===== config.mk =====
export PLATFORM = asap7
export DESIGN_NAME = glitch_burst_gen
export DESIGN_NICKNAME = d
export VERILOG_FILES = /design/src/rtl/glitch_burst_gen.sv
export SDC_FILE = /design/constraint.sdc
export NUM_CORES = 1
export LEC_CHECK = 0
export BUFFER_PORTS_ARGS = -buffer_cell BUFx2_ASAP7_75t_R
export CAP_MARGIN = 20
export CORE_ASPECT_RATIO = 1.1
export CORE_MARGIN = 1
export CORE_UTILIZATION = 45
export CORNER = TC
export CTS_CLUSTER_SIZE = 25
export DETAILED_ROUTE_END_ITERATION = 12
export PLACE_DENSITY = 0.65
export SLEW_MARGIN = 10
export SYNTH_ARGS = -nofsm -noshare
export SYNTH_HDL_FRONTEND = slang
export SYNTH_SLANG_ARGS = --single-unit

===== constraint.sdc =====
# times in ps, capacitances in fF
create_clock -name clk_in -period 715 [get_ports clk_in]
set_clock_uncertainty 5 [all_clocks]
set_input_delay 71.5 -clock clk_in [delete_from_list [all_inputs] [get_ports clk_in]]
set_output_delay 71.5 -clock clk_in [all_outputs]
set_load 5 [all_outputs]

===== src/rtl/glitch_burst_gen.sv =====
// glitch_burst_gen: trigger-started burst (delay, N pulses of width W, gaps) with toggle mode and width sweep; ins clk_in/reset/arm/trigger/cfg_*, outs glitch_out/busy/done/sweep_cur/sweep_wrap
module glitch_burst_gen #(
  parameter int DLY_W = 16,
  parameter int WID_W = 8,
  parameter int GAP_W = 8,
  parameter int REP_W = 4
) (
  input  logic             clk_in,
  input  logic             reset,
  input  logic             arm,
  input  logic             trigger,
  input  logic [DLY_W-1:0] cfg_delay,
  input  logic [WID_W-1:0] cfg_width,
  input  logic [GAP_W-1:0] cfg_gap,
  input  logic [REP_W-1:0] cfg_repeat,
  input  logic             cfg_toggle,
  input  logic             cfg_sweep,
  input  logic [WID_W-1:0] cfg_sweep_step,
  output logic             glitch_out,
  output logic             busy,
  output logic             done,
  output logic [WID_W-1:0] sweep_cur,
  output logic             sweep_wrap
);
  localparam int CW = DLY_W > WID_W ? (DLY_W > GAP_W ? DLY_W : GAP_W) : (WID_W > GAP_W ? WID_W : GAP_W);
  typedef enum logic [2:0] {IDLE, DELAY, PULSE, GAP, DONE} state_t;
  state_t state_q, state_d;
  logic trig_q, trig_d;
  logic [CW-1:0] cnt_q, cnt_d;
  logic [DLY_W-1:0] dly_q, dly_d;
  logic [WID_W-1:0] wid_q, wid_d, step_q, step_d, max_q, max_d, sweep_q, sweep_d;
  logic [GAP_W-1:0] gap_q, gap_d;
  logic [REP_W-1:0] rep_q, rep_d;
  logic tog_q, tog_d, swp_q, swp_d, wrap_q, wrap_d;
  logic glitch_q, glitch_d, busy_q, busy_d, done_q, done_d;
  logic abort, last, over;
  logic [CW-1:0] len;
  logic [WID_W-1:0] w_sel;
  logic [WID_W:0] sum;
  always_comb begin
    trig_d = trigger;
    state_d = state_q;
    cnt_d = cnt_q;
    dly_d = dly_q;
    wid_d = wid_q;
    gap_d = gap_q;
    rep_d = rep_q;
    tog_d = tog_q;
    swp_d = swp_q;
    step_d = step_q;
    max_d = max_q;
    sweep_d = sweep_q;
    wrap_d = wrap_q;
    abort = !arm && state_q != IDLE;
    w_sel = cfg_sweep ? sweep_q : cfg_width;
    len = state_q == DELAY ? CW'(dly_q) : state_q == PULSE ? CW'(wid_q) : CW'(gap_q);
    last = cnt_q + CW'(1) == len;
    sum = {1'b0, sweep_q} + {1'b0, step_q};
    over = sum > {1'b0, max_q};
    case (state_q)
      IDLE: begin
        if (!cfg_sweep) sweep_d = '0;
        if (trigger && !trig_q && arm) begin
          dly_d = cfg_delay;
          wid_d = w_sel;
          gap_d = cfg_gap;
          rep_d = cfg_repeat;
          tog_d = cfg_toggle;
          swp_d = cfg_sweep;
          step_d = cfg_sweep_step;
          max_d = cfg_width;
          cnt_d = '0;
          state_d = cfg_delay != '0 ? DELAY : w_sel != '0 ? PULSE : DONE;
        end
      end
      DELAY: begin
        cnt_d = last ? '0 : cnt_q + CW'(1);
        if (last) state_d = wid_q != '0 ? PULSE : DONE;
      end
      PULSE: begin
        // counter restarts per pulse so its LSB gives the toggle phase
        cnt_d = last ? '0 : cnt_q + CW'(1);
        if (last) begin
          state_d = rep_q == '0 ? DONE : gap_q != '0 ? GAP : PULSE;
          rep_d = rep_q == '0 ? rep_q : rep_q - REP_W'(1);
        end
      end
      GAP: begin
        cnt_d = last ? '0 : cnt_q + CW'(1);
        if (last) state_d = PULSE;
      end
      DONE: begin
        state_d = IDLE;
        if (swp_q) begin
          sweep_d = over ? '0 : sum[WID_W-1:0];
          wrap_d = wrap_q ^ over;
        end
      end
      default: state_d = IDLE;
    endcase
    if (abort) begin
      state_d = IDLE;
      sweep_d = sweep_q;
      wrap_d = wrap_q;
    end
    glitch_d = !abort && state_q == PULSE && (!tog_q || !cnt_q[0]);
    busy_d = !abort && state_q != IDLE;
    done_d = !abort && state_q == DONE;
  end
  always_ff @(posedge clk_in) begin
    if (reset) begin
      state_q <= IDLE;
      trig_q <= 1'b0;
      cnt_q <= '0;
      dly_q <= '0;
      wid_q <= '0;
      gap_q <= '0;
      rep_q <= '0;
      tog_q <= 1'b0;
      swp_q <= 1'b0;
      step_q <= '0;
      max_q <= '0;
      sweep_q <= '0;
      wrap_q <= 1'b0;
      glitch_q <= 1'b0;
      busy_q <= 1'b0;
      done_q <= 1'b0;
    end else begin
      state_q <= state_d;
      trig_q <= trig_d;
      cnt_q <= cnt_d;
      dly_q <= dly_d;
      wid_q <= wid_d;
      gap_q <= gap_d;
      rep_q <= rep_d;
      tog_q <= tog_d;
      swp_q <= swp_d;
      step_q <= step_d;
      max_q <= max_d;
      sweep_q <= sweep_d;
      wrap_q <= wrap_d;
      glitch_q <= glitch_d;
      busy_q <= busy_d;
      done_q <= done_d;
    end
  end
  assign glitch_out = glitch_q;
  assign busy = busy_q;
  assign done = done_q;
  assign sweep_cur = sweep_q;
  assign sweep_wrap = wrap_q;
endmodule


[After elaboration in Yosys (flattened, before gate mapping)]
Cells that the tools add are included.
Word-level totals
  register bits after elaboration: 86
  input port bits: 50
  output and inout port bits: 12
  word-level logic and storage cells: 89
Cells by class
  add/subtract/negate cells: 3
  magnitude comparators: 1
  equal/unequal tests: 12
  muxes and demuxes: 24
  bitwise logic cells: 2
  reduce and logical (&&, ||, !) cells: 31
Operator list (number)
  16-bit two-way mux: 3
  8-bit two-way mux: 5
  16-bit one-hot mux with 2 select lines: 1
  3-bit two-way mux: 8
  8-bit nonzero test: 3
  16-bit by 1-bit adder with 16-bit output, second input constant: 1
  16-bit equality test: 1
  8-bit one-hot mux with 2 select lines: 1
  16-bit nonzero test: 1
  2-bit inequality test, second input constant: 7
  4-bit two-way mux: 3
  3-bit one-hot mux with 4 select lines: 1
  4-bit AND reduction: 3
  8-bit by 8-bit adder with 9-bit output: 1
  9-bit by 8-bit greater-than comparator with 1-bit output: 1
  4-bit one-hot mux with 2 select lines: 1
  1-bit logical AND: 7
  3-bit by 2-bit equality test with 1-bit output, second input constant: 2
  2-bit nonzero test: 3
  1-bit logical NOT: 5
  4-bit logical NOT: 1
  2-bit AND reduction: 2
  4-bit by 1-bit subtractor with 4-bit output, second input constant: 1
  3-bit by 1-bit equality test with 1-bit output, second input constant: 1
  other kinds (10): 10

[Logic depth before layout (Yosys ltp)]
Gate-level depths: netlist (run 1).
  depth after elaboration: 6
  gate-level depth with buffers: 14
  mapped depth without buffers: 12

[Least setup slack after synthesis (run 1)]
Ideal clock, no wire load.
  path type: register -> register
  start point: register sweep_q[1] (netlist: sweep_cur[1])
  end point: register sweep_q[0] (netlist: sweep_cur[0])
  library setup time: 21.6 ps
  arrival: 438.6 ps
  data required time: 688.4 ps
  path slack: 249.8 ps
  stages on the path, launching flop included: 14
  buffers on the path: 1
  period minus slack after synthesis: 465.2 ps
  cells stage by stage: DFFHQNx1 INVx1 FAx1 MAJx2 MAJx2 OA21x2 XNOR2x2 XNOR2x2 AND4x1 AO211x2 AO21x1 BUFx2 AO21x1 AOI21x1
On the way
  cells in the longest elaborated chain, start to end: 5
Ends and longest elaborated chain
  start: declaration: line 31  | logic [WID_W-1:0] wid_q, wid_d, step_q, step_d, max_q, max_d, sweep_q, sweep_d;
  start signal: assignment: line 140  | sweep_q <= sweep_d;
  8-bit by 8-bit adder with 9-bit output: line 58  | sum = {1'b0, sweep_q} + {1'b0, step_q};
  9-bit by 8-bit greater-than comparator with 1-bit output: line 59  | over = sum > {1'b0, max_q};
  8-bit two-way mux: line 95  | sweep_d = over ? '0 : sum[WID_W-1:0];
  8-bit two-way mux: line 94  | if (swp_q) begin
  8-bit one-hot mux with 2 select lines: line 60  | case (state_q)
Every way passes these cells. The select of a mux whose other input is x is not followed.
A chain may end at the register's enable or synchronous reset.

[Worst setup path in the final report (run 1)]
  start point: register state_q[1]
  end point: register cnt_q[13]
On the way
  cells in the longest elaborated chain, start to end: 6
  elaborated cells on any way between the ends: 13
  classes of those cells: eq/ne: 5; mux: 4; reduce/logical: 4
Ends and longest elaborated chain
  start: declaration: line 27  | state_t state_q, state_d;
  start signal: assignment: line 129  | state_q <= state_d;
  3-bit by 2-bit equality test with 1-bit output: line 56, 60
  8-bit two-way mux: line 56  | len = state_q == DELAY ? CW'(dly_q) : state_q == PULSE ? CW'(wid_q) : CW'(gap_q);
  16-bit two-way mux: line 56
  16-bit equality test: line 57  | last = cnt_q + CW'(1) == len;
  16-bit two-way mux: line 77, 82, 89
  16-bit one-hot mux with 2 select lines: line 60
  end signal: assignment: line 131  | cnt_q <= cnt_d;
  end: declaration: line 29  | logic [CW-1:0] cnt_q, cnt_d;
Parallel ways exist; a longest one is shown, timed or not.

==> impl_results.md, run 1 <==
* Input/output buffers at 61
* Post-DR wirelength/cell at 2.31 µm
* Sequential Power Share at 0.382
* Post-synth top area cell: DFFHQNx1
* Worst slew pin tran at 184 ps
* Cell count of the worst hold path at 2
* Top Ports at 62
* Setup violators final at 0
* Routed Antenna Nets at 0
* Crit-path max FO at 22
* Starting DRT DRC Count at 140
* Status: finished, final reports clean
* Critical path arrival at 591 ps
* Slowest CP cell: DFFHQNx1
* Netlist cell types at 42
* Fmax at 1.84 GHz
* Critical path cell sequence: NAND2x1, OA22x2, OR2x2, NAND3x1, OA211x2, OR3x1, AND5x2, OR3x1, OA21x2, OAI22x1
* Max-cap viol count at 0
* Setup WS post-layout at 172 ps
* Critical Path Start Type: register
* RSZ-0062 raised after global routing: false
* Vias in the first global route at 5536
* Via-to-Cell Ratio at 7.95
* Post-Syn Instances at 632
* CTS Root Cell: BUFx4
* Cts bufs inserted at 9
* DP Area at 85.8 µm²
* Sequential share of the synthesized area at 0.309
* Fin crit share at 0.760
* Psw at 191 µW
* DR DRC count at 0
* Post-synth top area share at 0.309
* GP Congestion at 0.546
* Initial Utilization at 0.462
* Logic pwr share at 0.420
* Post-cts repair resize count at 0
* GRT Residual Overflow at 0
* Net Count, Synth at 683
* Via Count at 6167
* Critical path type: reg2reg
* Antenna cells at 0
* Post-DP HPWL at 1330 µm
* Standard-cell rows at 51
* Top cells by area, synth: DFFHQNx1 (31%), OA211x2 (8.5%), NAND2x1 (6.7%)
* CTS tree: done
* Hold buffers post-CTS at 0
* Reg clk slew, reported paths at 30 ps
* Biggest cell delay along the critical path at 116 ps
* Mean Syn Cell Area at 0.128 µm²
* Finished Cell Area at 88.0 µm²
* Final min period at 543 ps
* Final wirelength at 1800 µm
* Pleak at 0.0791 µW
* First-pass GRT wire length at 2820 µm
* Final Hold Violating Endpoints at 0
* FF+latch area at 25.1 µm²
* Syn. warnings at 1
* CP required at 762 ps
* Die area at 238 µm²
* Fillers at 927
* Max clock buf depth at 2
* First-pass DRT Iterations at 4
* Post-synthesis cell area at 81.2 µm²
* Sw frac at 0.380
* Most frequent cells after synthesis: DFFHQNx1 (86), NAND2x1 (62), OA211x2 (59)
* Reg2Reg Depth at 10
* Core box area at 175 µm²
* Slew HR at 0.426
* Multi-input gate area at 50.7 µm²
* Worst Hold Class: in2reg
* Top_reg_cell synth: DFFHQNx1
* Postcts setup bufs at 0
* Synth-to-layout area growth at 8.41%
* Most common cell on crit path: OR3x1
* Skew-Pair Late Insertion Delay at 70 ps
* Peak VDD IR at 1540 µV
* Sink Count at 86
* Tot GR Track Use at 0.0928
* Largest net degree at the start of global routing at 61
* Clk pwr share at 0.198
* Max-slew violation count at 0
* Cell Pwr Density at 5720 mW/mm²
* Die Span Y at 16.1 µm
* Final Net Count at 720
* Worst Setup Slack post-DPL at 181 ps
* Most numerous cell in the Yosys netlist: DFFHQNx1
* Ys async rst share at 0
* Power Internal at 312 µW
* Synth Register Bits at 86
* Final TNS setup at 0 ps
* Die X at 14.8 µm
* Htree depth at 3
* Share of cells above drive strength 1 at 0.399
* Worst Hold Slack at 15.8 ps
* CP endpoint kind: register
==> state kept, by name (all words and copies together) (netlist names), 3 cells and up <==
name       count
step_q         8
wid_q          8
dly_q         16
sweep_cur      8
max_q          8
cnt_q         16
rep_q          4
gap_q          8
state_q        3
==> routing by layer <==
metal  part of all wire  vias up  global-route usage  wire (µm)
M2                 0.40     3404               0.221        724
M7                    0        -                   0          0
M3                 0.49      353               0.182        887
M5                0.035        0              0.0278         62
M6                    0        0                   0          0
M4                0.067       59              0.0209        121
M1                    -     2351                   -          -
==> final cells by class <==
class / count / share of cell area
multi-input combinational: 457 / 0.577
sequential: 86 / 0.285
timing repair buffer: 66 / 0.0555
tap: 102 / 0.0338
inverter: 49 / 0.0244
clock buffer: 10 / 0.0154
clock inverter: 6 / 0.00928
==> critical path, delay by kind of cell (launching register included) <==
family,cells,cell delay (ps)
simple gates,6,259
flops,1,116
compound gates,4,138
==> power by group through the flow <==
stage | logic (µW) | clock network (µW) | registers, µW
after floorplan | 195 | 0 | 193
after global placement | 208 | 0 | 198
after detailed placement | 210 | 0 | 199
after global routing | 220 | 104 | 194
final | 212 | 99.6 | 192
after CTS | 211 | 100 | 192
==> path summary, 6_finish.rpt <==
| kind | start | to | slack, ps |
|---|---|---|---|
| min | trigger | trig_q$_SDFF_PP0_ | 16 |
| min reg2reg | cnt_q[7]$_SDFFE_PP0P_ | cnt_q[7]$_SDFFE_PP0P_ | 52 |
| max | state_q[1]$_SDFFE_PP0P_ | cnt_q[13]$_SDFFE_PP0P_ | 172 |
| max reg2reg | state_q[1]$_SDFFE_PP0P_ | cnt_q[13]$_SDFFE_PP0P_ | 172 |
==> per-stage QoR <==
step / utilization / power [µW] / instances
CTS: 0.501 / 504 / 776
finish: 0.501 / 504 / 776
detailed placement: 0.489 / 409 / 760
global placement: 0.489 / 406 / 760
global route: 0.501 / 518 / 776
floorplan: - / 388 / 632
==> placed cells by master, fill, tap and decap left out, types with 10 or more instances in the layout <==
| master | count |
|---|---|
| OA211x2 | 59 |
| NAND2x1 | 62 |
| AOI21x1 | 13 |
| AO21x1 | 40 |
| XNOR2x2 | 25 |
| BUFx2 | 61 |
| OA21x2 | 17 |
| AND3x1 | 23 |
| OAI21x1 | 13 |
| AOI211x1 | 10 |
| DFFHQNx1 | 86 |
| OR3x1 | 25 |
| OR2x2 | 24 |
| INVx1 | 49 |
| AND2x2 | 23 |
| NOR2x1 | 18 |
| OAI22x1 | 18 |
==> cells by family (layout without fill, tap and decap cells) <==
group,Yosys count,after routing,synth area share
xor+xnor,31,31,0.0613
flops,86,86,0.309
buf+inv,89,131,0.0659
compound gates,198,198,0.293
simple gates,218,218,0.254
fa+ha+maj,10,10,0.0171
No activity file was read; power rests on OpenSTA's default activity.
==> inputs of run 2 (changes only) <==
Clock period 715 ps to 510 ps, I/O delays scaled along.
==> run 2 against run 1 <==
Sequential power up 38%. Routed wire length shrank 0.39%. Sequential share of layout area down 0.74 points. Power is 43% higher. Cell area grew 2.7%. Critical path depth up 2. Final cell count up 3.6%. Flip-flop and latch count is the same. Global-route usage up 0.082 points.
==> impl_results.md, run 2 (same netlist as run 1, synthesis figures left out) <==
* Reg2reg setup slack at 24 ps (was 172 ps)
* Critical Path Start Type: register (unchanged)
* Hold buffers post-CTS at 2 (was 0)
* Worst Setup Slack post-DPL at 32.0 ps (was 181 ps)
* Final min period at 486 ps (was 543 ps)
* Commonest non-fill, non-tap cell in the layout: DFFHQNx1 (unchanged)
* Post-cts repair resize count at 0 (unchanged)
* Vias in the first global route at 5762 (was 5536)
* Fin crit share at 0.953 (was 0.760)
* Status: finished, final reports clean (unchanged)
* Final Net Count at 748 (was 720)
* Total power at 722 µW (was 504 µW)
* Multi-input gate area at 50.7 µm² (unchanged)
* Final TNS setup at 0 ps (unchanged)
* Postcts setup bufs at 0 (unchanged)
* Post-DR wirelength/cell at 2.23 µm (was 2.31 µm)
* Via Count at 6145 (was 6167)
* First-pass DRT Iterations at 4 (unchanged)
* FF+latch area at 25.1 µm² (unchanged)
* Tot GR Track Use at 0.0936 (was 0.0928)
* Crit-path max FO at 8 (was 22)
* Slew HR at 0.558 (was 0.426)
* GP Congestion at 0.580 (was 0.546)
* Final wirelength at 1790 µm (was 1800 µm)
* Share of cells above drive strength 1 at 0.423 (was 0.399)
* Via-to-Cell Ratio at 7.64 (was 7.95)
* Largest net degree at the start of global routing at 42 (was 61)
* Worst Hold Class: in2reg (unchanged)
* Core box area at 175 µm² (unchanged)
* Pleak at 0.0840 µW (was 0.0791 µW)
* Max clock buf depth at 2 (unchanged)
* Max-cap viol count at 0 (unchanged)
* Final Hold Violating Endpoints at 0 (unchanged)
* Htree depth at 3 (unchanged)
* First-pass GRT wire length at 2840 µm (was 2820 µm)
* Synth-to-layout area growth at 11.3% (was 8.41%)
* Peak VDD IR at 2220 µV (was 1540 µV)
* Cts bufs inserted at 9 (unchanged)
* Critical path type: reg2reg (unchanged)
* Die Span Y at 16.1 µm (unchanged)
* Antenna cells at 0 (unchanged)
* CTS Root Cell: BUFx4 (unchanged)
* Most frequent cells in the layout: DFFHQNx1 (86), BUFx2 (63), NAND2x1 (62), OA211x2 (59), INVx1 (49) (was DFFHQNx1 (86), NAND2x1 (62), BUFx2 (61), OA211x2 (59), INVx1 (49))
* Die X at 14.8 µm (unchanged)
* M3 wire len at 881 µm (was 887 µm)
* Setup violators final at 0 (unchanged)
* Starting DRT DRC Count at 183 (was 140)
* Top Ports at 62 (unchanged)
* Routed Antenna Nets at 0 (unchanged)
* Sink Count at 86 (unchanged)
* Input/output buffers at 61 (unchanged)
* Fmax at 2.06 GHz (was 1.84 GHz)
* CP endpoint kind: register (unchanged)
* Die area at 238 µm² (unchanged)
* Critical path arrival at 543 ps (was 591 ps)
* Cell Pwr Density at 7990 mW/mm² (was 5720 mW/mm²)
* M4 Wirelength at 116 µm (was 121 µm)
* Top Metal Used: M5 (unchanged)
* Skew-Pair Late Insertion Delay at 67 ps (was 70 ps)
* Setup WS post-layout at 24.0 ps (was 172 ps)
* RSZ-0062 raised after global routing: false (unchanged)
* DR DRC count at 0 (unchanged)
* GRT Residual Overflow at 0 (unchanged)
* CP required at 567 ps (was 762 ps)
* Post-DP HPWL at 1370 µm (was 1330 µm)
* Worst slew pin tran at 142 ps (was 184 ps)
* Reg clk slew, reported paths at 30 ps (about the same)
* Fillers at 932 (was 927)
* CTS tree: done (unchanged)
* Standard-cell rows at 51 (unchanged)
* Max-slew violation count at 0 (unchanged)
* Routed M2 length at 723 µm (was 724 µm)
* Top Registers: cnt_q (16), dly_q (16) (unchanged)
* Initial Utilization at 0.462 (unchanged)
## run 2: cell count changes in the layout (fill, tap and decap cells not counted)
cell and change:
BUFx10 +1, BUFx2 +2, BUFx3 +25, BUFx4f +2, BUFx6f +1, CKINVDCx5p33 -1, INVx3 +1, INVx5 -2
INVx6 -1
## run 2: worst paths after layout
path,startpoint,to,cells after the start
max,sweep_cur[1]$_SDFFE_PP0P_,sweep_cur[6]$_SDFFE_PP0P_,12
min,cfg_gap[0],gap_q[0]$_SDFFE_PP0P_,2
max reg2reg,sweep_cur[1]$_SDFFE_PP0P_,sweep_cur[6]$_SDFFE_PP0P_,12
min reg2reg,cnt_q[7]$_SDFFE_PP0P_,cnt_q[7]$_SDFFE_PP0P_,1
## run 2: critical path, cell delays in order, from the launching register on
cell and delay [ps]:
DFFHQNx1 72, INVx1 29, FAx1 40, MAJx2 33, MAJx2 28, OA21x2 25
XNOR2x2 41, XNOR2x2 31, AND4x1 41, AO211x2 33, AO21x1 53, OAI22x1 20
AND2x2 25
## run 2: final cells by class
type                            instances  area share
Tap cell                              102      0.0329
Sequential cell                        86       0.278
Multi-Input combinational cell        457       0.562
Timing Repair Buffer                   94      0.0815
Clock inverter                          3     0.00274
Inverter                               49      0.0237
Clock buffer                           13      0.0199
## run 2: routing by layer
metal  vias up  global-route usage
M2        3389               0.219
M6           0                   0
M5           0              0.0312
M4          55              0.0170
M3         294               0.188
M7           -                   0
M1        2407                   -
## run 2: per-stage QoR
step	area, µm²	hold slack (ps)	cells	utilization
after CTS	90.3	4.84	804	0.515
after global placement	88.1	49.7	786	0.502
after global routing	90.3	2.00	804	0.515
final	90.3	6.10	804	0.515
after detailed placement	88.1	52.5	786	0.502
after floorplan	81.2	47.9	632	-
## run 2: power breakdown
group | total [µW] | switching (µW) | internal [µW]
registers | 265 | 25.0 | 240
logic | 315 | 166 | 149
clock network | 142 | 72.4 | 69.4
==> inputs of run 3 (changes only) <==
Settings changed: PLACE_DENSITY 0.65 to 0.74.
==> run 3 against run 2 <==
Die area unchanged. Utilization is 0.45 points lower. Sequential share of layout area grew 0.24 points. Cell area shrank 0.87%. Clock power about the same. Largest power group unchanged. Register-to-register slack worse by 5 ps. Global-route usage is 0.12 points lower. Routed wire length fell by 0.61%. Setup slack worse by 4.9 ps.
==> impl_results.md, run 3 (same netlist as run 1, synthesis figures left out) <==
* Critical path type: reg2reg (unchanged)
* Vias in the first global route at 5817 (was 5762)
* Slew HR at 0.552 (was 0.558)
* Via Count at 6112 (was 6145)
* Commonest non-fill, non-tap cell in the layout: DFFHQNx1 (unchanged)
* Final min period at 491 ps (was 486 ps)
* Critical path arrival at 540 ps (was 543 ps)
* Top Registers: cnt_q (16), dly_q (16) (unchanged)
* CTS Root Cell: BUFx4 (unchanged)
* CP endpoint kind: register (unchanged)
* Final Hold Violating Endpoints at 0 (unchanged)
* Cell count of the worst hold path at 2 (unchanged)
* Setup WS post-layout at 19.0 ps (was 24.0 ps)
* Fmax at 2.04 GHz (was 2.06 GHz)
* Largest net degree at the start of global routing at 45 (was 42)
* Critical Path Start Type: register (unchanged)
* Die Span Y at 16.1 µm (unchanged)
* Worst Path Buf+Inv at 0 (was 1)
* Post-cts repair resize count at 0 (unchanged)
* Status: finished, final reports clean (unchanged)
* First-pass DRT Iterations at 4 (unchanged)
* Pleak at 0.0826 µW (was 0.0840 µW)
* Max-cap viol count at 0 (unchanged)
* Sink Count at 86 (unchanged)
* Antenna cells at 0 (unchanged)
* Reg2Reg Depth at 10 (was 12)
* Worst slew pin tran at 143 ps (was 142 ps)
* Standard-cell rows at 51 (unchanged)
* Most frequent cells in the layout: DFFHQNx1 (86), BUFx2 (65), NAND2x1 (62), OA211x2 (59), INVx1 (49) (was DFFHQNx1 (86), BUFx2 (63), NAND2x1 (62), OA211x2 (59), INVx1 (49))
* Peak VDD IR at 2460 µV (was 2220 µV)
* DR DRC count at 0 (unchanged)
* Setup violators final at 0 (unchanged)
* Post-route core utilization at 0.510 (was 0.515)
* Critical path cell sequence: OR4x2, OR3x2, OR4x2, AND5x1, AO21x1, OA22x2, AND5x2, OR3x1, OA21x2, OAI22x1 (was INVx1, FAx1, MAJx2, MAJx2, OA21x2, XNOR2x2, XNOR2x2, AND4x1, AO211x2, AO21x1, OAI22x1, AND2x2)
* Htree depth at 3 (unchanged)
* Skew-Pair Late Insertion Delay at 66 ps (was 67 ps)
* RSZ-0062 raised after global routing: false (unchanged)
* Final TNS setup at 0 ps (unchanged)
* Input/output buffers at 61 (unchanged)
* Synth-to-layout area growth at 10.3% (was 11.3%)
* Via-to-Cell Ratio at 7.68 (was 7.64)
* Slowest CP cell: DFFHQNx1 (unchanged)
* Final Net Count at 740 (was 748)
* Worst Setup Slack post-DPL at 25.3 ps (was 32.0 ps)
* Post-DR wirelength/cell at 2.23 µm (about the same)
* Post-route insts no fill at 796 (was 804)
* GP Congestion at 0.585 (was 0.580)
* CTS tree: done (unchanged)
* Worst Hold Class: in2reg (unchanged)
* Initial Utilization at 0.462 (unchanged)
* Die X at 14.8 µm (unchanged)
* Routed Antenna Nets at 0 (unchanged)
* Post-DP HPWL at 1350 µm (was 1370 µm)
* CP required at 559 ps (was 567 ps)
* Reg clk slew, reported paths at 27 ps (was 30 ps)
* Tot GR Track Use at 0.0924 (was 0.0936)
* Final wirelength at 1780 µm (was 1790 µm)
* Top Ports at 62 (unchanged)
* Fin crit share at 0.963 (was 0.953)
* Most common cell on crit path: OR4x2
* Top Family by Delay on Critical Path: simple AND/OR/NAND/NOR gates (was compound AO/OA/AOI/OAI gates)
* Fillers at 885 (was 932)
* GRT Residual Overflow at 0 (unchanged)
* Max-slew violation count at 0 (unchanged)
* First-pass GRT wire length at 2810 µm (was 2840 µm)
* Max clock buf depth at 2 (unchanged)
* Core box area at 175 µm² (unchanged)
* Cell Pwr Density at 8000 mW/mm² (was 7990 mW/mm²)
* Starting DRT DRC Count at 122 (was 183)
* Biggest cell delay along the critical path at 73 ps (was 72 ps)
* Crit-path max FO at 12 (was 8)
* Critical path depth at 10 (was 12)
* Cts bufs inserted at 9 (unchanged)
* Die area at 238 µm² (unchanged)
* Share of cells above drive strength 1 at 0.416 (was 0.423)
* Inst Count DP at 778 (was 786)
==> run 3: power by group <==
group / internal, µW / leakage, µW / switching [µW] / total [µW]
clock network: 71.1 / 0.00258 / 69.2 / 140
logic: 146 / 0.0609 / 165 / 311
registers: 240 / 0.0191 / 25.1 / 265
==> run 3: path summary, 6_finish.rpt <==
path                                  to                   from  slack, ps
setup / recovery  cnt_q[13]$_SDFFE_PP0P_  cnt_q[6]$_SDFFE_PP0P_         19
hold / removal    step_q[0]$_SDFFE_PP0P_      cfg_sweep_step[0]          8
setup reg to reg  cnt_q[13]$_SDFFE_PP0P_  cnt_q[6]$_SDFFE_PP0P_         19
hold reg to reg    cnt_q[7]$_SDFFE_PP0P_  cnt_q[7]$_SDFFE_PP0P_         51
==> run 3: worst reg2reg max path, delay by kind of cell, from the launching register on <==
kind,cells,stage delay (ps)
flops,1,73
compound gates,4,108
simple gates,6,293
==> run 3: what timing repair did <==
action,in CTS,in global routing
hold buffers,1,1
endpoints found under the hold margin,1,2
setup buffers,0,0
==> run 3: metrics by stage <==
step                      cell area (µm²)  power, µW  hold WS (ps)
after detailed placement             87.4        582          50.4
after global routing                 89.5        736          3.23
after CTS                            89.5        714          1.85
final                                89.5        716          8.14
after floorplan                      81.2        544          47.9
after global placement               87.4        577          49.4
==> run 3: cell type report <==
type | instances | area (µm²) | share of cell area
multi-input cells | 457 | 50.7 | 0.567
flip-flops and latches | 86 | 25.1 | 0.280
repair buffers | 86 | 6.60 | 0.0738
well taps | 102 | 2.97 | 0.0332
inverters | 49 | 2.14 | 0.0239
clock buffers | 15 | 1.94 | 0.0217
clock inverters | 1 | 0.0729 | 0.000814
==> run 3: per-layer routing <==
| layer | part of all wire | GRT usage | vias to the layer above | wire length, µm |
|---|---|---|---|---|
| M7 | 0 | 0 | - | 0 |
| M6 | 0 | 0 | 0 | 0 |
| M5 | 0.030 | 0.0261 | 0 | 54 |
| M4 | 0.088 | 0.0239 | 52 | 156 |
| M3 | 0.54 | 0.202 | 374 | 954 |
| M2 | 0.34 | 0.193 | 3295 | 613 |
| M1 | - | - | 2391 | - |
